### src/rtl/output_buffer_pkg.sv
// rtl/output_buffer_pkg.sv - shared SNN geometry, core state encodings and output buffer widths
package output_buffer_pkg;

    localparam int N_SZ      = 5;
    localparam int G_SZ      = 2;
    localparam int N_NUM     = 1 << N_SZ;
    localparam int G_NUM     = 1 << G_SZ;
    localparam int ADDR_W    = N_SZ + G_SZ;
    localparam int DATA_W    = 32;
    localparam int OUT_W     = 16;
    localparam int MAX_WORDS = 1 << ADDR_W;

    // Core sequencing states, shared with the input buffer so start can be gated on CORE_DONE.
    typedef enum logic [1:0] {
        CORE_IDLE,
        CORE_LOAD,
        CORE_RUN,
        CORE_DONE
    } core_state_t;

endpackage

### src/rtl/output_buffer_halfword_serializer.sv
// rtl/output_buffer_halfword_serializer.sv - presents a loaded word as low then high halfword under valid/ready
module output_buffer_halfword_serializer
    import output_buffer_pkg::*;
(
    input  logic              clk,
    input  logic              rst,
    input  logic              load,
    input  logic [DATA_W-1:0] din,
    output logic [OUT_W-1:0]  hw_out,
    output logic              valid,
    input  logic              ready,
    output logic              word_done
);

    // The low half goes straight to hw_out on load, so only the high half needs holding.
    logic [DATA_W-OUT_W-1:0] hi_data;
    logic                    hi_phase;

    always_ff @(posedge clk) begin
        if (rst) begin
            hi_data  <= '0;
            hi_phase <= 1'b0;
            valid    <= 1'b0;
            hw_out   <= '0;
        end else if (load) begin
            hi_data  <= din[DATA_W-1:OUT_W];
            hw_out   <= din[OUT_W-1:0];
            valid    <= 1'b1;
            hi_phase <= 1'b0;
        end else if (valid && ready) begin
            if (!hi_phase) begin
                hw_out   <= hi_data;
                hi_phase <= 1'b1;
            end else begin
                valid    <= 1'b0;
                hi_phase <= 1'b0;
            end
        end
    end

    assign word_done = valid && ready && hi_phase;

endmodule

### src/rtl/output_buffer.sv
// rtl/output_buffer.sv - reads result words from neuron SRAM and streams them out as halfwords
module output_buffer
    import output_buffer_pkg::*;
(
    input  logic              clk,
    input  logic              rst,
    input  logic              start,
    input  logic [ADDR_W:0]   num_words,
    output logic              rd_en,
    output logic [ADDR_W-1:0] output_addr,
    input  logic [DATA_W-1:0] DOUT,
    output logic [OUT_W-1:0]  ext_out,
    output logic              ext_valid,
    input  logic              ext_ready,
    output logic              busy,
    output logic              done
);

    typedef enum logic [2:0] {
        IDLE,
        REQ,
        WAIT,
        SEND_LO,
        SEND_HI,
        FINISH
    } ob_state_t;

    ob_state_t         state;
    logic [ADDR_W-1:0] last_addr;
    logic              word_done;
    logic              load;

    // SRAM data is valid during WAIT, so the serializer captures it on the edge leaving WAIT.
    assign load = (state == WAIT);

    always_ff @(posedge clk) begin
        if (rst) begin
            state       <= IDLE;
            output_addr <= '0;
            last_addr   <= '0;
            rd_en       <= 1'b0;
            busy        <= 1'b0;
            done        <= 1'b0;
        end else begin
            rd_en <= 1'b0;
            done  <= 1'b0;
            case (state)
                IDLE: begin
                    if (start) begin
                        busy <= 1'b1;
                        if (num_words == '0) begin
                            done  <= 1'b1;
                            state <= FINISH;
                        end else begin
                            // Counts of 128 and above all end at the top address.
                            last_addr   <= num_words[ADDR_W] ? {ADDR_W{1'b1}}
                                                             : num_words[ADDR_W-1:0] - ADDR_W'(1);
                            output_addr <= '0;
                            rd_en       <= 1'b1;
                            state       <= REQ;
                        end
                    end
                end
                REQ:     state <= WAIT;
                WAIT:    state <= SEND_LO;
                SEND_LO: if (ext_ready) state <= SEND_HI;
                SEND_HI: begin
                    if (word_done) begin
                        if (output_addr == last_addr) begin
                            done  <= 1'b1;
                            state <= FINISH;
                        end else begin
                            output_addr <= output_addr + ADDR_W'(1);
                            rd_en       <= 1'b1;
                            state       <= REQ;
                        end
                    end
                end
                FINISH: begin
                    busy  <= 1'b0;
                    state <= IDLE;
                end
                default: state <= IDLE;
            endcase
        end
    end

    output_buffer_halfword_serializer u_ser (
        .clk       (clk),
        .rst       (rst),
        .load      (load),
        .din       (DOUT),
        .hw_out    (ext_out),
        .valid     (ext_valid),
        .ready     (ext_ready),
        .word_done (word_done)
    );

endmodule

### config.mk
export PLATFORM = ihp-sg13g2
export DESIGN_NAME = output_buffer
export DESIGN_NICKNAME = d
export VERILOG_FILES = /design/src/rtl/output_buffer_pkg.sv /design/src/rtl/output_buffer_halfword_serializer.sv /design/src/rtl/output_buffer.sv
export SDC_FILE = /design/constraint.sdc
export NUM_CORES = 1
export LEC_CHECK = 0
export ABC_AREA = 1
export ABC_CLOCK_PERIOD_IN_PS = 1100
export BUFFER_PORTS_ARGS = -buffer_cell sg13g2_buf_1
export CAP_MARGIN = 10
export CORE_MARGIN = 20
export CORE_UTILIZATION = 37
export DETAILED_ROUTE_END_ITERATION = 8
export HOLD_SLACK_MARGIN = 0.03
export PLACE_DENSITY = 0.6
export SLEW_MARGIN = 20
export SYNTH_ARGS = -nofsm -noshare
export SYNTH_HDL_FRONTEND = slang
export SYNTH_SLANG_ARGS = --single-unit
export TNS_END_PERCENT = 5
### constraint.sdc
create_clock -name clk -period 1.1 [get_ports clk]
set_input_delay 0.055 -clock clk [delete_from_list [all_inputs] [get_ports clk]]
set_output_delay 0.055 -clock clk [all_outputs]
set_load 0.03 [all_outputs]
; ---- Word level (Yosys, flattened, before mapping)
; Index checks and enable logic that the tools add are counted.
; W data, S select, Z words.
[classes]
bitwise = 1
n_shift = 0
add_sub_neg = 2
reduce_logical = 15
eq_ne = 12
order_cmp = 0
n_div = 0
mul = 0
muxes = 31
[op_table]
columns = cell, count
row1 = $mux W16, 3
row2 = $mux W7, 5
row3 = $mux W3, 5
row4 = $pmux W3 S5, 1
row5 = $pmux W7 S2, 1
row6 = $mux W1, 13
row7 = $ne A2 B2 Y1 const B, 5
row8 = $logic_not A8 Y1, 1
row9 = $reduce_bool A2 Y1, 4
row10 = $add A7 B1 Y7 const B, 1
row11 = $eq A7 B7 Y1, 1
row12 = $sub A7 B1 Y7 const B, 1
row13 = $eq A3 B2 Y1 const B, 2
row14 = $eq A3 B3 Y1 const B, 2
row15 = $pmux W1 S2, 3
row16 = $reduce_and A2 Y1, 3
row17 = $reduce_and A3 Y1, 2
row18 = $reduce_and A5 Y1, 1
row19 = $eq A3 B1 Y1 const B, 1
row20 = $logic_not A3 Y1, 1
row21 = $logic_and A1 B1 Y1, 2
row22 = $ne A2 B1 Y1 const B, 1
row23 = $reduce_or A2 Y1, 1
row24 = $not A1 Y1, 1
[totals]
romBits = 0
n_memories = 0
in_bits = 44
regBits = 54
latchBits = 0
mem_bits_rw = 0

; ---- Longest topological paths before layout
; Gate-level depths: netlist of run 1.
[logic_depth]
depth_word = 4
ltp_mapped = 9
depth_no_buf = 9

; ---- Modules after synthesis
; Synthesis of run 1 repeated with hierarchy kept, for this count alone.
[hier_totals]
hier_cells = 391
hier_area_um2 = 5448.6
[by_module_without_submodules]
columns = mod, seq_area_each_um2, n_inst, cells_per_inst, area_each_um2
row1 = output_buffer_halfword_serializer, 1665.6, 1, 236, 3311.3
row2 = output_buffer, 979.8, 1, 155, 2137.4

; ---- Least setup slack after synthesis of run 1
; No wires, ideal clock.
[synth_timing]
kind = register -> register
start = register u_ser.valid
end = register output_addr[1]
slack_ns = 0.004
setup_time_ns = 0.126
path_buffers = 0
arrival_time_ns = 0.969
stages_incl_launch_ff = 9
cell_sequence = dfrbpq_1 inv_1 nor3_1 inv_1 nor2_1 nand2_2 nand2_2 nand2b_1 a21oi_1
[synth_between]
elab_chain_len = 4
[synth_lines]
columns = element, line_no
row1 = "start, declared", output_buffer_halfword_serializer.sv:10  ; output logic valid,
row2 = "start signal, assigned", output_buffer_halfword_serializer.sv:23  ; valid <= 1'b0;
row3 = "start signal, assigned", output_buffer_halfword_serializer.sv:28  ; valid <= 1'b1;
row4 = "start signal, assigned", output_buffer_halfword_serializer.sv:35  ; valid <= 1'b0;
row5 = $logic_and A1 B1 Y1 (2 in series), output_buffer_halfword_serializer.sv:41  ; assign word_done = valid && ready && hi_phase;
row6 = $ne A2 B1 Y1 (no source line), n/a
row7 = $reduce_and A5 Y1 (no source line), n/a
row8 = "end signal, assigned", output_buffer.sv:73  ; output_addr <= output_addr + ADDR_W'(1);
row9 = "end, declared", output_buffer.sv:10  ; output logic [ADDR_W-1:0] output_addr,
; No other way between the ends.
; A chain may end at the register's enable or synchronous reset.

; ---- Worst setup path in the final report of run 1
[layout_timing]
start = register state[0]
end = register u_ser.hw_out[14]
[layout_between]
elab_chain_len = 3
elab_cells_between_ends = 5
cone_classes = eq/ne (2) / mux (1) / reduce/logical (2)
[layout_lines]
columns = element, line_no
row1 = "start, declared", output_buffer.sv:28  ; ob_state_t state;
row2 = "start signal, assigned", output_buffer.sv:38  ; state <= IDLE;
row3 = "start signal, assigned", output_buffer.sv:53  ; state <= FINISH;
row4 = "start signal, assigned", output_buffer.sv:60  ; state <= REQ;
row5 = $eq A3 B2 Y1 *, output_buffer.sv:34  ; assign load = (state == WAIT);
row6 = $ne A2 B2 Y1 (no source line) / $reduce_bool A2 Y1 (equally long branches), n/a
row7 = $reduce_and A2 Y1 (no source line), n/a
row8 = "end signal, assigned", output_buffer_halfword_serializer.sv:27  ; hw_out <= din[OUT_W-1:0];
row9 = "end signal, assigned", output_buffer_halfword_serializer.sv:32  ; hw_out <= hi_data;
row10 = "end, declared", output_buffer_halfword_serializer.sv:9  ; output logic [OUT_W-1:0] hw_out,
; Mark *: on every way between the ends. The rest lies on a longest branch, timed or not.

==> parameters.txt, run 1 <==
Parameter                              Value

Outcome
  Outcome    finished clean

CTS
  Depth of the CTS H-tree    3
  Maximum number of buffers from clock root to sink    2
  Clock transition at the registers of the reported paths    0.05 ns
  Number of sinks driven by the clock tree    54
  Clock root buffer    sg13g2_buf_4
  Number of buffers inserted during clock tree synthesis    9
  Clock Latency Late Sink    0.23 ns
  CTS tree    built

Synth
  Mean instance size in the synthesized netlist    15.3 um2
  FF+latch count, synth    54
  Post-synthesis cell type with the largest combined area    sg13g2_dfrbpq_1
  Number of library cell types mapped by synthesis    21
  Post-synthesis instance total    319
  Sequential element share of the synthesized area    54.0%
  Most frequently used flop master after synthesis    sg13g2_dfrbpq_1
  Area fraction of the dominant cell type after synthesis    54.0%
  Most area-consuming cells after synthesis    sg13g2_dfrbpq_1 (54%), sg13g2_a21oi_1 (13%), sg13g2_o21ai_1 (4.6%)
  Summed instance area of the synthesized netlist    4900 um2
  Number of warning messages in the yosys log    1

Timing
  Post-route fraction of the period consumed by the critical path    91.7%
  Pins over their fanout limit    0
  Final setup slack of the worst path    0.0917 ns
  Final setup vio count    0
  Highest Clock Rate    0.992 GHz
  Skew final    0.00500 ns
  Final min period    1.01 ns
  Relative max-transition margin    91.8%
  Number of pins with negative max-slew slack in the final report    0
  Number of hold violations in the final report    0
  Worst Tran Pin Value    0.205 ns

Power
  Max rail drop VDD    8320 uV
  Post-layout power    6.30 mW
  Leakage Power    389 nW
  Power per unit of standard cell area    930 nW/um2

Finish
  Layout Cell Area excl Fill    6780 um2
  Util after Layout    53.9%
  Share of final-layout standard cells stronger than drive strength 1    8.86%
  Number of nets in the layout    563
  FILL cells    742
  Synth-to-layout area growth    38.5%
  Finished Layout Cells    519
  Final antenna diode count    0

Job
  Max-capacitance violation count    0

Critical path
  Category of the worst setup path launch point    register
  CP Data Required Time    1.20 ns
  Worst-path fanout max    8
  Crit. End Element    register
  Critical Path AT    1.11 ns
  Critical path class    register to register

Hold path
  Worst hold path class    primary input to register

Route
  Metal3 layer wire length in the routed design    4740 um
  Number of optimization iterations in the first detailed-route pass    4
  Detail Route Metal4 WL    83 um
  Post-route Metal2 wirelength    5610 um
  Number of vias per cell after detailed routing    4.93
  Drt first-iter violations    126
  Routed length per placed instance    20.1 um
  Post-detailed-route DRC marker count    0
  Total wire length    10,400 um
  Number of antenna-violating nets in the routed design    0
  Detailed-route via count    2,558

Place
  Total cell area at the placement stage    6030 um2
  Final HPWL from detailed placement    8230 um
  Pre-CTS WS    0.0225 ns
  Placed cell count    471
  Count of buffers from port buffering    70
  Routability congestion estimate    0.540

Die
  Die extent in x    155 um
  Boundary pin count    71
  Core Box Area    12,600 um2
  Effective utilization at floorplan    38.9%
  Die H    155 um
  Well tap count    0
  Area of the die    24,000 um2
  Total number of placement rows    29

GRT
  Total Routing Usage GR    6.04%
  Number of antenna violations at the first check in global routing    0
  Overflow left after global routing    0
  Vias in the first global route    2,757
  Wire length of the first global-routing pass    16,600 um
  Maximum number of pins on one net before global-route repair    9
layout by cell type (no fill, tap or decap), types with 25 or more instances in the layout:
cell                  count
sg13g2_dlygate4sd3_1     31
sg13g2_dfrbpq_1          46
sg13g2_o21ai_1           25
sg13g2_nand2_1           25
sg13g2_a21oi_1           70
sg13g2_tiehi             54
sg13g2_inv_1             25
sg13g2_buf_1            110
sg13g2_nor2_1            26
area by class of cell:
type	instances	area (um2)	share of cell area, %
Clock inverter	2	10.9	0.161
Tie cell	54	392	5.78
Inverter	25	140	2.06
Multi-Input combinational cell	225	2030	29.9
Clock buffer	9	131	1.93
Timing Repair Buffer	150	1420	20.9
Sequential cell	54	2660	39.2
sequential cells by signal, summed over array words and instances (netlist names):
| signal | count |
|---|---|
| done | 1 |
| busy | 1 |
| u_ser.hw_out | 16 |
| output_addr | 7 |
| u_ser.valid | 1 |
| u_ser.hi_data | 16 |
| u_ser.hi_phase | 1 |
| last_addr | 7 |
| state | 3 |
| rd_en | 1 |
worst max-delay path, stage by stage (launching register included):
cell and delay (ns):
sg13g2_dfrbpq_2 0.22, sg13g2_nor2_2 0.09, sg13g2_nand2_2 0.10, sg13g2_inv_2 0.05, sg13g2_buf_8 0.08, sg13g2_buf_8 0.08
sg13g2_buf_1 0.10, sg13g2_a21oi_1 0.09, sg13g2_a21oi_1 0.08
cells by family after synthesis:
family          synth area share [%]
compound gates                  17.6
xor+xnor                        2.08
buf+inv                         5.26
flops                           54.0
other cells                    0.148
simple gates                    20.9
timing repair:
action | 4_1_cts | 5_1_grt
setup buffers | 0 | 6
resized for setup | 0 | 21
hold buffers | 31 | 0
setup endpoints to repair | 0 | 45
endpoints found under the hold margin | 31 | 0
metal layers:
layer,GRT usage (%),share of wire [%],up-vias
Metal1,-,-,1449
Metal2,14.9,54,1091
Metal3,9.84,45,18
Metal4,0,0.80,0
Metal5,0,0,-
path summary, 6_finish.rpt:
path	start	slack, ns	endpoint	cells after the start
setup / recovery	state[0]$_SDFFE_PP0P_	0.09	u_ser.hw_out[14]$_SDFFE_PP0P_	8
hold / removal	ext_ready	0.05	u_ser.hi_phase$_SDFFE_PP0P_	3
setup reg to reg	state[0]$_SDFFE_PP0P_	0.09	u_ser.hw_out[14]$_SDFFE_PP0P_	8
hold reg to reg	last_addr[2]$_SDFFE_PP0P_	0.30	last_addr[2]$_SDFFE_PP0P_	2
cells in the mapped netlist, drive strengths merged (6+ instances only):
cell    instances
buf            14
nand2          35
nand3          20
inv            25
nor3            8
dfrbpq         54
nor2           32
nand2b          6
o21ai          25
nor2b          21
xnor2           6
a21oi          70
per-stage QoR:
stage	setup TNS [ns]	hold WS, ns
4_1_cts	0	0.0352
5_1_grt	-0.0199	0.0532
6_report	0	0.0536
2_1_floorplan	0	0.161
3_3_place_gp	0	0.234
3_5_place_dp	0	0.238
power by group:
part / total, mW / switching (mW) / internal, mW
Clock: 0.718 / 0.410 / 0.307
Sequential: 3.62 / 0.197 / 3.42
Combinational: 1.97 / 1.23 / 0.737
(Power assumes the default switching activity.)
==> inputs of run 2 (changes only) <==
Settings changed: PLACE_DENSITY 0.6 to 0.66, RECOVER_POWER set to 100.
==> parameters.txt, run 2 (synthesis results as in run 1) <==
Parameter                              Value

Power
  Sw Pwr    1.88 mW (was 1.84 mW)
  Fraction of power spent switching nets    29.7% (was 29.2%)
  Relative contribution of sequential cells to total power    57.1% (was 57.4%)
  Leakage Power    400 nW (was 389 nW)
  Internal power    4.45 mW (was 4.46 mW)
  Combinational Power Share    31.4% (was 31.2%)
  Max rail drop VDD    14,000 uV (was 8320 uV)
  Clock group share of total power    11.5% (was 11.4%)
  Power per unit of standard cell area    946 nW/um2 (was 930 nW/um2)

Critical path
  Critical Path AT    1.13 ns (was 1.11 ns)
  Setup slack of the worst register-to-register path    0.08 ns (was 0.09 ns)
  Worst-path fanout max    5 (was 8)
  Category of the worst setup path launch point    register (unchanged)
  Beginning of the worst register-to-register path    output_addr[4]$_SDFFE_PP0P_ (was state[0]$_SDFFE_PP0P_)
  Crit. End Element    register (unchanged)
  Crit Reg-Reg Endpoint    output_addr[5]$_SDFFE_PP0P_ (was u_ser.hw_out[14]$_SDFFE_PP0P_)
  Critical path class    register to register (unchanged)
  FF-to-FF path depth    8 (unchanged)
  CP Data Required Time    1.21 ns (was 1.20 ns)

Die
  Well tap count    0 (unchanged)
  Boundary pin count    71 (unchanged)
  Total number of placement rows    29 (unchanged)
  Core Box Area    12,600 um2 (unchanged)
  Area of the die    24,000 um2 (unchanged)
  Effective utilization at floorplan    38.9% (unchanged)
  Die extent in x    155 um (unchanged)
  Die H    155 um (unchanged)

Timing
  Number of pins with negative max-slew slack in the final report    0 (unchanged)
  Post-route fraction of the period consumed by the critical path    92.5% (was 91.7%)
  Worst Tran Pin Value    0.204 ns (was 0.205 ns)
  Highest Clock Rate    0.982 GHz (was 0.992 GHz)
  Final setup vio count    0 (unchanged)
  Relative max-transition margin    91.8% (about the same)
  Skew final    0.00444 ns (was 0.00500 ns)
  Pins over their fanout limit    0 (unchanged)
  Unrepaired setup endpoints after global routing    true
  Final min period    1.02 ns (was 1.01 ns)
  Number of hold violations in the final report    0 (unchanged)

Hold path
  Hold path startpoint    DOUT[14] (was ext_ready)
  Min-Delay Path Depth    3 (unchanged)
  Worst hold path class    primary input to register (unchanged)
  Hold worst-path end    u_ser.hw_out[14]$_SDFFE_PP0P_ (was u_ser.hi_phase$_SDFFE_PP0P_)

Route
  Total wire length    10,700 um (was 10,400 um)
  Drt first-iter violations    111 (was 126)
  Routed length per placed instance    20.8 um (was 20.1 um)
  Number of optimization iterations in the first detailed-route pass    4 (unchanged)
  Post-detailed-route DRC marker count    0 (unchanged)
  Detailed-route via count    2,615 (was 2,558)
  Number of antenna-violating nets in the routed design    0 (unchanged)
  Number of vias per cell after detailed routing    5.10 (was 4.93)

GRT
  Metal3 GRT Util    10.1% (was 9.84%)
  Number of antenna violations at the first check in global routing    0 (unchanged)
  Wire length of the first global-routing pass    16,800 um (was 16,600 um)
  Overflow left after global routing    0 (unchanged)
  Total Routing Usage GR    6.12% (was 6.04%)
  Maximum number of pins on one net before global-route repair    9 (unchanged)
  Global route hottest layer    Metal2 (unchanged)
  Global-route track usage on Metal2    14.9% (about the same)
  GR Util Metal4    0% (unchanged)
  Vias in the first global route    2,809 (was 2,757)

CTS
  CTS tree    built (unchanged)
  Clock transition at the registers of the reported paths    0.05 ns (about the same)
  Clock root buffer    sg13g2_buf_4 (unchanged)
  Clock Latency Late Sink    0.23 ns (about the same)
  Maximum number of buffers from clock root to sink    2 (unchanged)
  Depth of the CTS H-tree    3 (unchanged)
  Number of sinks driven by the clock tree    54 (unchanged)
  Number of buffers inserted during clock tree synthesis    9 (unchanged)

Place
  Final HPWL from detailed placement    8460 um (was 8230 um)
  Count of buffers from port buffering    70 (unchanged)
  Total cell area at the placement stage    6030 um2 (about the same)
  Routability congestion estimate    0.539 (was 0.540)
  Placed cell count    474 (was 471)

Finish
  Share of final-layout standard cells stronger than drive strength 1    8.77% (was 8.86%)
  Number of nets in the layout    557 (was 563)
  Commonest non-fill, non-tap cell in the layout    sg13g2_buf_1 (unchanged)
  Top Registers    u_ser.hi_data (16), u_ser.hw_out (16) (unchanged)
  Synth-to-layout area growth    36.6% (was 38.5%)
  Finished Layout Cells    513 (was 519)
  Final antenna diode count    0 (unchanged)
  Highest-count cells in the layout ignoring fill and taps    sg13g2_buf_1 (103), sg13g2_a21oi_1 (70), sg13g2_tiehi (54), sg13g2_dfrbpq_1 (49), sg13g2_dlygate4sd3_1 (28) (was sg13g2_buf_1 (110), sg13g2_a21oi_1 (70), sg13g2_tiehi (54), sg13g2_dfrbpq_1 (46), sg13g2_dlygate4sd3_1 (31))
  Layout Cell Area excl Fill    6690 um2 (was 6780 um2)

Job
  Max-capacitance violation count    0 (unchanged)

Outcome
  Outcome    finished clean (unchanged)
## run 2: cell types whose count changed in the layout (fill, tap and decap cells not counted)
cell and change:
sg13g2_buf_1 -7, sg13g2_buf_8 -1, sg13g2_nand2_2 -1, sg13g2_buf_4 -1, sg13g2_nand2_1 +1, sg13g2_dfrbpq_1 +3
sg13g2_inv_2 -1, sg13g2_buf_2 +6, sg13g2_dfrbpq_2 -3, sg13g2_inv_1 +1, sg13g2_dlygate4sd3_1 -3
## run 2: final cells by class
cell class / count / area [um2]
tie cells: 54 / 392
flip-flops and latches: 54 / 2650
multi-input cells: 225 / 2020
clock buffers: 9 / 131
inverters: 25 / 138
repair buffers: 144 / 1340
fillers: 716 / 5890
clock inverters: 2 / 10.9
## run 2: timing repair
action                                  4_1_cts  5_1_grt
cloned                                        0        0
hold buffers                                 28        0
pin swaps                                     0        2
endpoints found under the setup margin        6       32
endpoints found under the hold margin        28        0
setup buffers                                 0        0
resized for setup                             5       16
## run 2: per-layer routing
metal / part of all wire, % / wire length [um]
Metal2: 53 / 5680
Metal4: 1.2 / 125
Metal5: 0 / 0
Metal3: 46 / 4890
## run 2: worst max-delay path by stage
stage,from,to,slack (ns),cells after the start
2_1_floorplan,u_ser.valid$_SDFFE_PP0P_,output_addr[1]$_SDFFE_PP0P_,0.004,8
3_5_place_dp,output_addr[0]$_SDFFE_PP0P_,output_addr[5]$_SDFFE_PP0P_,-0.03,8
6_report,output_addr[4]$_SDFFE_PP0P_,output_addr[5]$_SDFFE_PP0P_,0.08,8
4_1_cts,last_addr[0]$_SDFFE_PP0P_,output_addr[5]$_SDFFE_PP0P_,0.001,8
5_1_grt,output_addr[1]$_SDFFE_PP0P_,output_addr[5]$_SDFFE_PP0P_,-0.02,8
3_3_place_gp,output_addr[2]$_SDFFE_PP0P_,output_addr[4]$_SDFFE_PP0P_,0.04,8
## run 2: power by group through the flow
| stage | logic [mW] | registers [mW] | clock network [mW] |
|---|---|---|---|
| 3_5_place_dp | 1.85 | 3.65 | 0 |
| 5_1_grt | 2.21 | 3.65 | 0.823 |
| 6_report | 1.98 | 3.61 | 0.729 |
| 3_3_place_gp | 1.81 | 3.64 | 0 |
| 2_1_floorplan | 0.983 | 3.88 | 0 |
| 4_1_cts | 1.93 | 3.61 | 0.760 |
## run 2: worst max-delay path, cell delays in order (launching register included)
cell and delay [ns]:
sg13g2_dfrbpq_1 0.22, sg13g2_xnor2_1 0.10, sg13g2_nand2_1 0.08, sg13g2_nor2_2 0.08, sg13g2_nand2_2 0.08, sg13g2_nand2_2 0.07
sg13g2_buf_2 0.11, sg13g2_nand3_1 0.08, sg13g2_a21oi_1 0.09
## run 2: metrics by stage
stage	setup slack, ns	TNS, ns	utilization [%]	hold slack [ns]	total power, mW
finish	0.0820	0	53.2	0.0378	6.33
global route	-0.0223	-0.0540	53.2	0.0354	6.69
CTS	0.000987	0	52.8	0.0350	6.30
detailed placement	-0.0262	-0.0882	47.9	0.239	5.50
global placement	0.0379	0	47.9	0.233	5.45
floorplan	0.00446	0	-	0.161	4.86
==> inputs of run 3 (changes only) <==
Settings changed: ABC_CLOCK_PERIOD_IN_PS 1100 to 900, PLACE_DENSITY 0.66 to 0.68.
Clock period 1.1 ns to 0.9 ns, I/O delays scaled along.
==> parameters.txt, run 3 (synthesis results as in run 1) <==
Parameter                              Value

Timing
  Worst slack on hold paths    0.0384 ns (was 0.0378 ns)
  Pins over their fanout limit    0 (unchanged)
  Number of hold violations in the final report    0 (unchanged)
  Setup TNS Final    -0.930 ns (was 0 ns)
  Number of pins with negative max-slew slack in the final report    0 (unchanged)
  Relative max-transition margin    92.1% (was 91.8%)
  Final setup vio count    31 (was 0)
  Skew final    0.00459 ns (was 0.00444 ns)
  Unrepaired setup endpoints after global routing    true (unchanged)
  Final setup slack of the worst path    -0.0746 ns (was 0.0820 ns)
  Post-route fraction of the period consumed by the critical path    108% (was 92.5%)
  Final min period    0.975 ns (was 1.02 ns)
  Worst Tran Pin Value    0.198 ns (was 0.204 ns)
  Highest Clock Rate    1.03 GHz (was 0.982 GHz)

Critical path
  Critical Path AT    1.09 ns (was 1.13 ns)
  Worst-path fanout max    7 (was 5)
  Beginning of the worst register-to-register path    output_addr[2]$_SDFFE_PP0P_ (was output_addr[4]$_SDFFE_PP0P_)
  Setup slack of the worst register-to-register path    -0.07 ns (was 0.08 ns)
  Worst setup path endpoint    output_addr[6]$_SDFFE_PP0P_ (was output_addr[5]$_SDFFE_PP0P_)
  Crit Reg-Reg Endpoint    output_addr[6]$_SDFFE_PP0P_ (was output_addr[5]$_SDFFE_PP0P_)
  Critical path class    register to register (unchanged)
  Category of the worst setup path launch point    register (unchanged)
  CP Data Required Time    1.02 ns (was 1.21 ns)
  Worst setup path startpoint    output_addr[2]$_SDFFE_PP0P_ (was output_addr[4]$_SDFFE_PP0P_)
  Crit. End Element    register (unchanged)
  FF-to-FF path depth    9 (was 8)

Finish
  Seq. cell area    2670 um2 (was 2650 um2)
  Layout Cell Area excl Fill    7310 um2 (was 6690 um2)
  Final antenna diode count    0 (unchanged)
  Top Registers    u_ser.hi_data (16), u_ser.hw_out (16) (unchanged)
  Highest-count cells in the layout ignoring fill and taps    sg13g2_buf_1 (136), sg13g2_a21oi_1 (65), sg13g2_tiehi (54), sg13g2_dfrbpq_1 (42), sg13g2_dlygate4sd3_1 (32) (was sg13g2_buf_1 (103), sg13g2_a21oi_1 (70), sg13g2_tiehi (54), sg13g2_dfrbpq_1 (49), sg13g2_dlygate4sd3_1 (28))
  Finished Layout Cells    560 (was 513)
  Commonest non-fill, non-tap cell in the layout    sg13g2_buf_1 (unchanged)
  FILL cells    701 (was 716)
  Share of final-layout standard cells stronger than drive strength 1    14.3% (was 8.77%)
  Footprint of the multi-input gates    2080 um2 (was 2020 um2)
  Synth-to-layout area growth    49.4% (was 36.6%)
  Number of nets in the layout    599 (was 557)
  Util after Layout    58.2% (was 53.2%)

Place
  Total cell area at the placement stage    6390 um2 (was 6030 um2)
  Count of buffers from port buffering    70 (unchanged)
  Pre-CTS WS    -0.166 ns (was -0.0262 ns)
  Routability congestion estimate    0.555 (was 0.539)
  Final HPWL from detailed placement    8580 um (was 8460 um)
  Placed cell count    504 (was 474)

Hold path
  Worst hold path class    primary input to register (unchanged)
  Min-Delay Path Depth    2 (was 3)

Power
  Leakage Power    368 nW (was 400 nW)
  Max rail drop VDD    14,100 uV (was 14,000 uV)
  Post-layout power    8.47 mW (was 6.33 mW)
  Power per unit of standard cell area    1160 nW/um2 (was 946 nW/um2)

Route
  Drt first-iter violations    167 (was 111)
  Number of optimization iterations in the first detailed-route pass    4 (unchanged)
  Number of vias per cell after detailed routing    4.90 (was 5.10)
  Number of antenna-violating nets in the routed design    0 (unchanged)
  Total wire length    11,400 um (was 10,700 um)
  Post-detailed-route DRC marker count    0 (unchanged)
  Routed length per placed instance    20.3 um (was 20.8 um)
  Detailed-route via count    2,745 (was 2,615)

CTS
  Clock root buffer    sg13g2_buf_4 (unchanged)
  Clock Latency Late Sink    0.23 ns (about the same)
  Clock transition at the registers of the reported paths    0.05 ns (about the same)
  Depth of the CTS H-tree    3 (unchanged)
  CTS tree    built (unchanged)
  Number of buffers inserted during clock tree synthesis    9 (unchanged)
  Number of sinks driven by the clock tree    54 (unchanged)
  Maximum number of buffers from clock root to sink    2 (unchanged)

Die
  Die extent in x    155 um (unchanged)
  Area of the die    24,000 um2 (unchanged)
  Well tap count    0 (unchanged)
  Core Box Area    12,600 um2 (unchanged)
  Boundary pin count    71 (unchanged)
  Total number of placement rows    29 (unchanged)
  Die H    155 um (unchanged)
  Effective utilization at floorplan    38.9% (unchanged)

GRT
  Wire length of the first global-routing pass    18,000 um (was 16,800 um)
  Overflow left after global routing    0 (unchanged)
  Maximum number of pins on one net before global-route repair    9 (unchanged)
  Number of antenna violations at the first check in global routing    0 (unchanged)
  Total Routing Usage GR    6.59% (was 6.12%)
  Vias in the first global route    2,872 (was 2,809)

Job
  Max-capacitance violation count    0 (unchanged)

Outcome
  Violations in the final reports    setup timing
  Outcome    finished with violations (was finished clean)
## run 3: cell types whose count changed in the layout (fill, tap and decap cells not counted), moves of 4 or more
| cell | previous run | this run |
|---|---|---|
| sg13g2_dfrbpq_1 | 49 | 42 |
| sg13g2_inv_1 | 26 | 22 |
| sg13g2_buf_8 | 1 | 11 |
| sg13g2_dlygate4sd3_1 | 28 | 32 |
| sg13g2_buf_1 | 103 | 136 |
| sg13g2_a21oi_2 | 0 | 5 |
| sg13g2_inv_2 | 1 | 5 |
| sg13g2_a21oi_1 | 70 | 65 |
| sg13g2_dfrbpq_2 | 5 | 12 |
## run 3: where the power goes
group	total, mW	switching, mW	internal (mW)
sequential	4.41	0.221	4.18
combinational	3.10	1.72	1.38
clock	0.969	0.530	0.438
total	8.47	2.47	6.00
## run 3: worst min path at each step
stage / startpoint / to / slack [ns]
2_1_floorplan: DOUT[15] / u_ser.hw_out[15]$_SDFFE_PP0P_ / 0.15
3_3_place_gp: DOUT[23] / u_ser.hi_data[7]$_SDFFE_PP0P_ / 0.22
3_5_place_dp: DOUT[17] / u_ser.hi_data[1]$_SDFFE_PP0P_ / 0.23
4_1_cts: DOUT[12] / u_ser.hw_out[12]$_SDFFE_PP0P_ / 0.03
5_1_grt: rst / u_ser.hi_data[6]$_SDFFE_PP0P_ / 0.03
6_report: rst / u_ser.hi_data[6]$_SDFFE_PP0P_ / 0.04
## run 3: critical path: stages, from the launching register on
cell	delay [ns]
sg13g2_dfrbpq_2	0.21
sg13g2_xnor2_1	0.09
sg13g2_nand2_1	0.08
sg13g2_nor2_2	0.07
sg13g2_nand2_2	0.07
sg13g2_nand2_2	0.05
sg13g2_nand2_2	0.13
sg13g2_nand2_2	0.06
sg13g2_nand2_2	0.05
sg13g2_nor2_2	0.06
## run 3: final cells by class
cell class	count	area share, %
inverters	25	1.98
multi-input cells	225	28.5
tie cells	54	5.36
clock inverters	2	0.149
clock buffers	14	2.28
repair buffers	186	25.3
flip-flops and latches	54	36.5
## run 3: what timing repair did
item	4_1_cts	5_1_grt
setup endpoints to repair	52	48
pin swaps	9	5
setup buffers	6	2
endpoints found under the hold margin	32	0
gates resized for setup	29	12
hold buffers	32	0
## run 3: per-layer routing
layer	track usage [%]	routed length [um]	up-vias
Metal5	0	0	-
Metal4	0.0771	244	0
Metal3	9.80	4620	45
Metal2	17.4	6510	1170
Metal1	-	-	1530
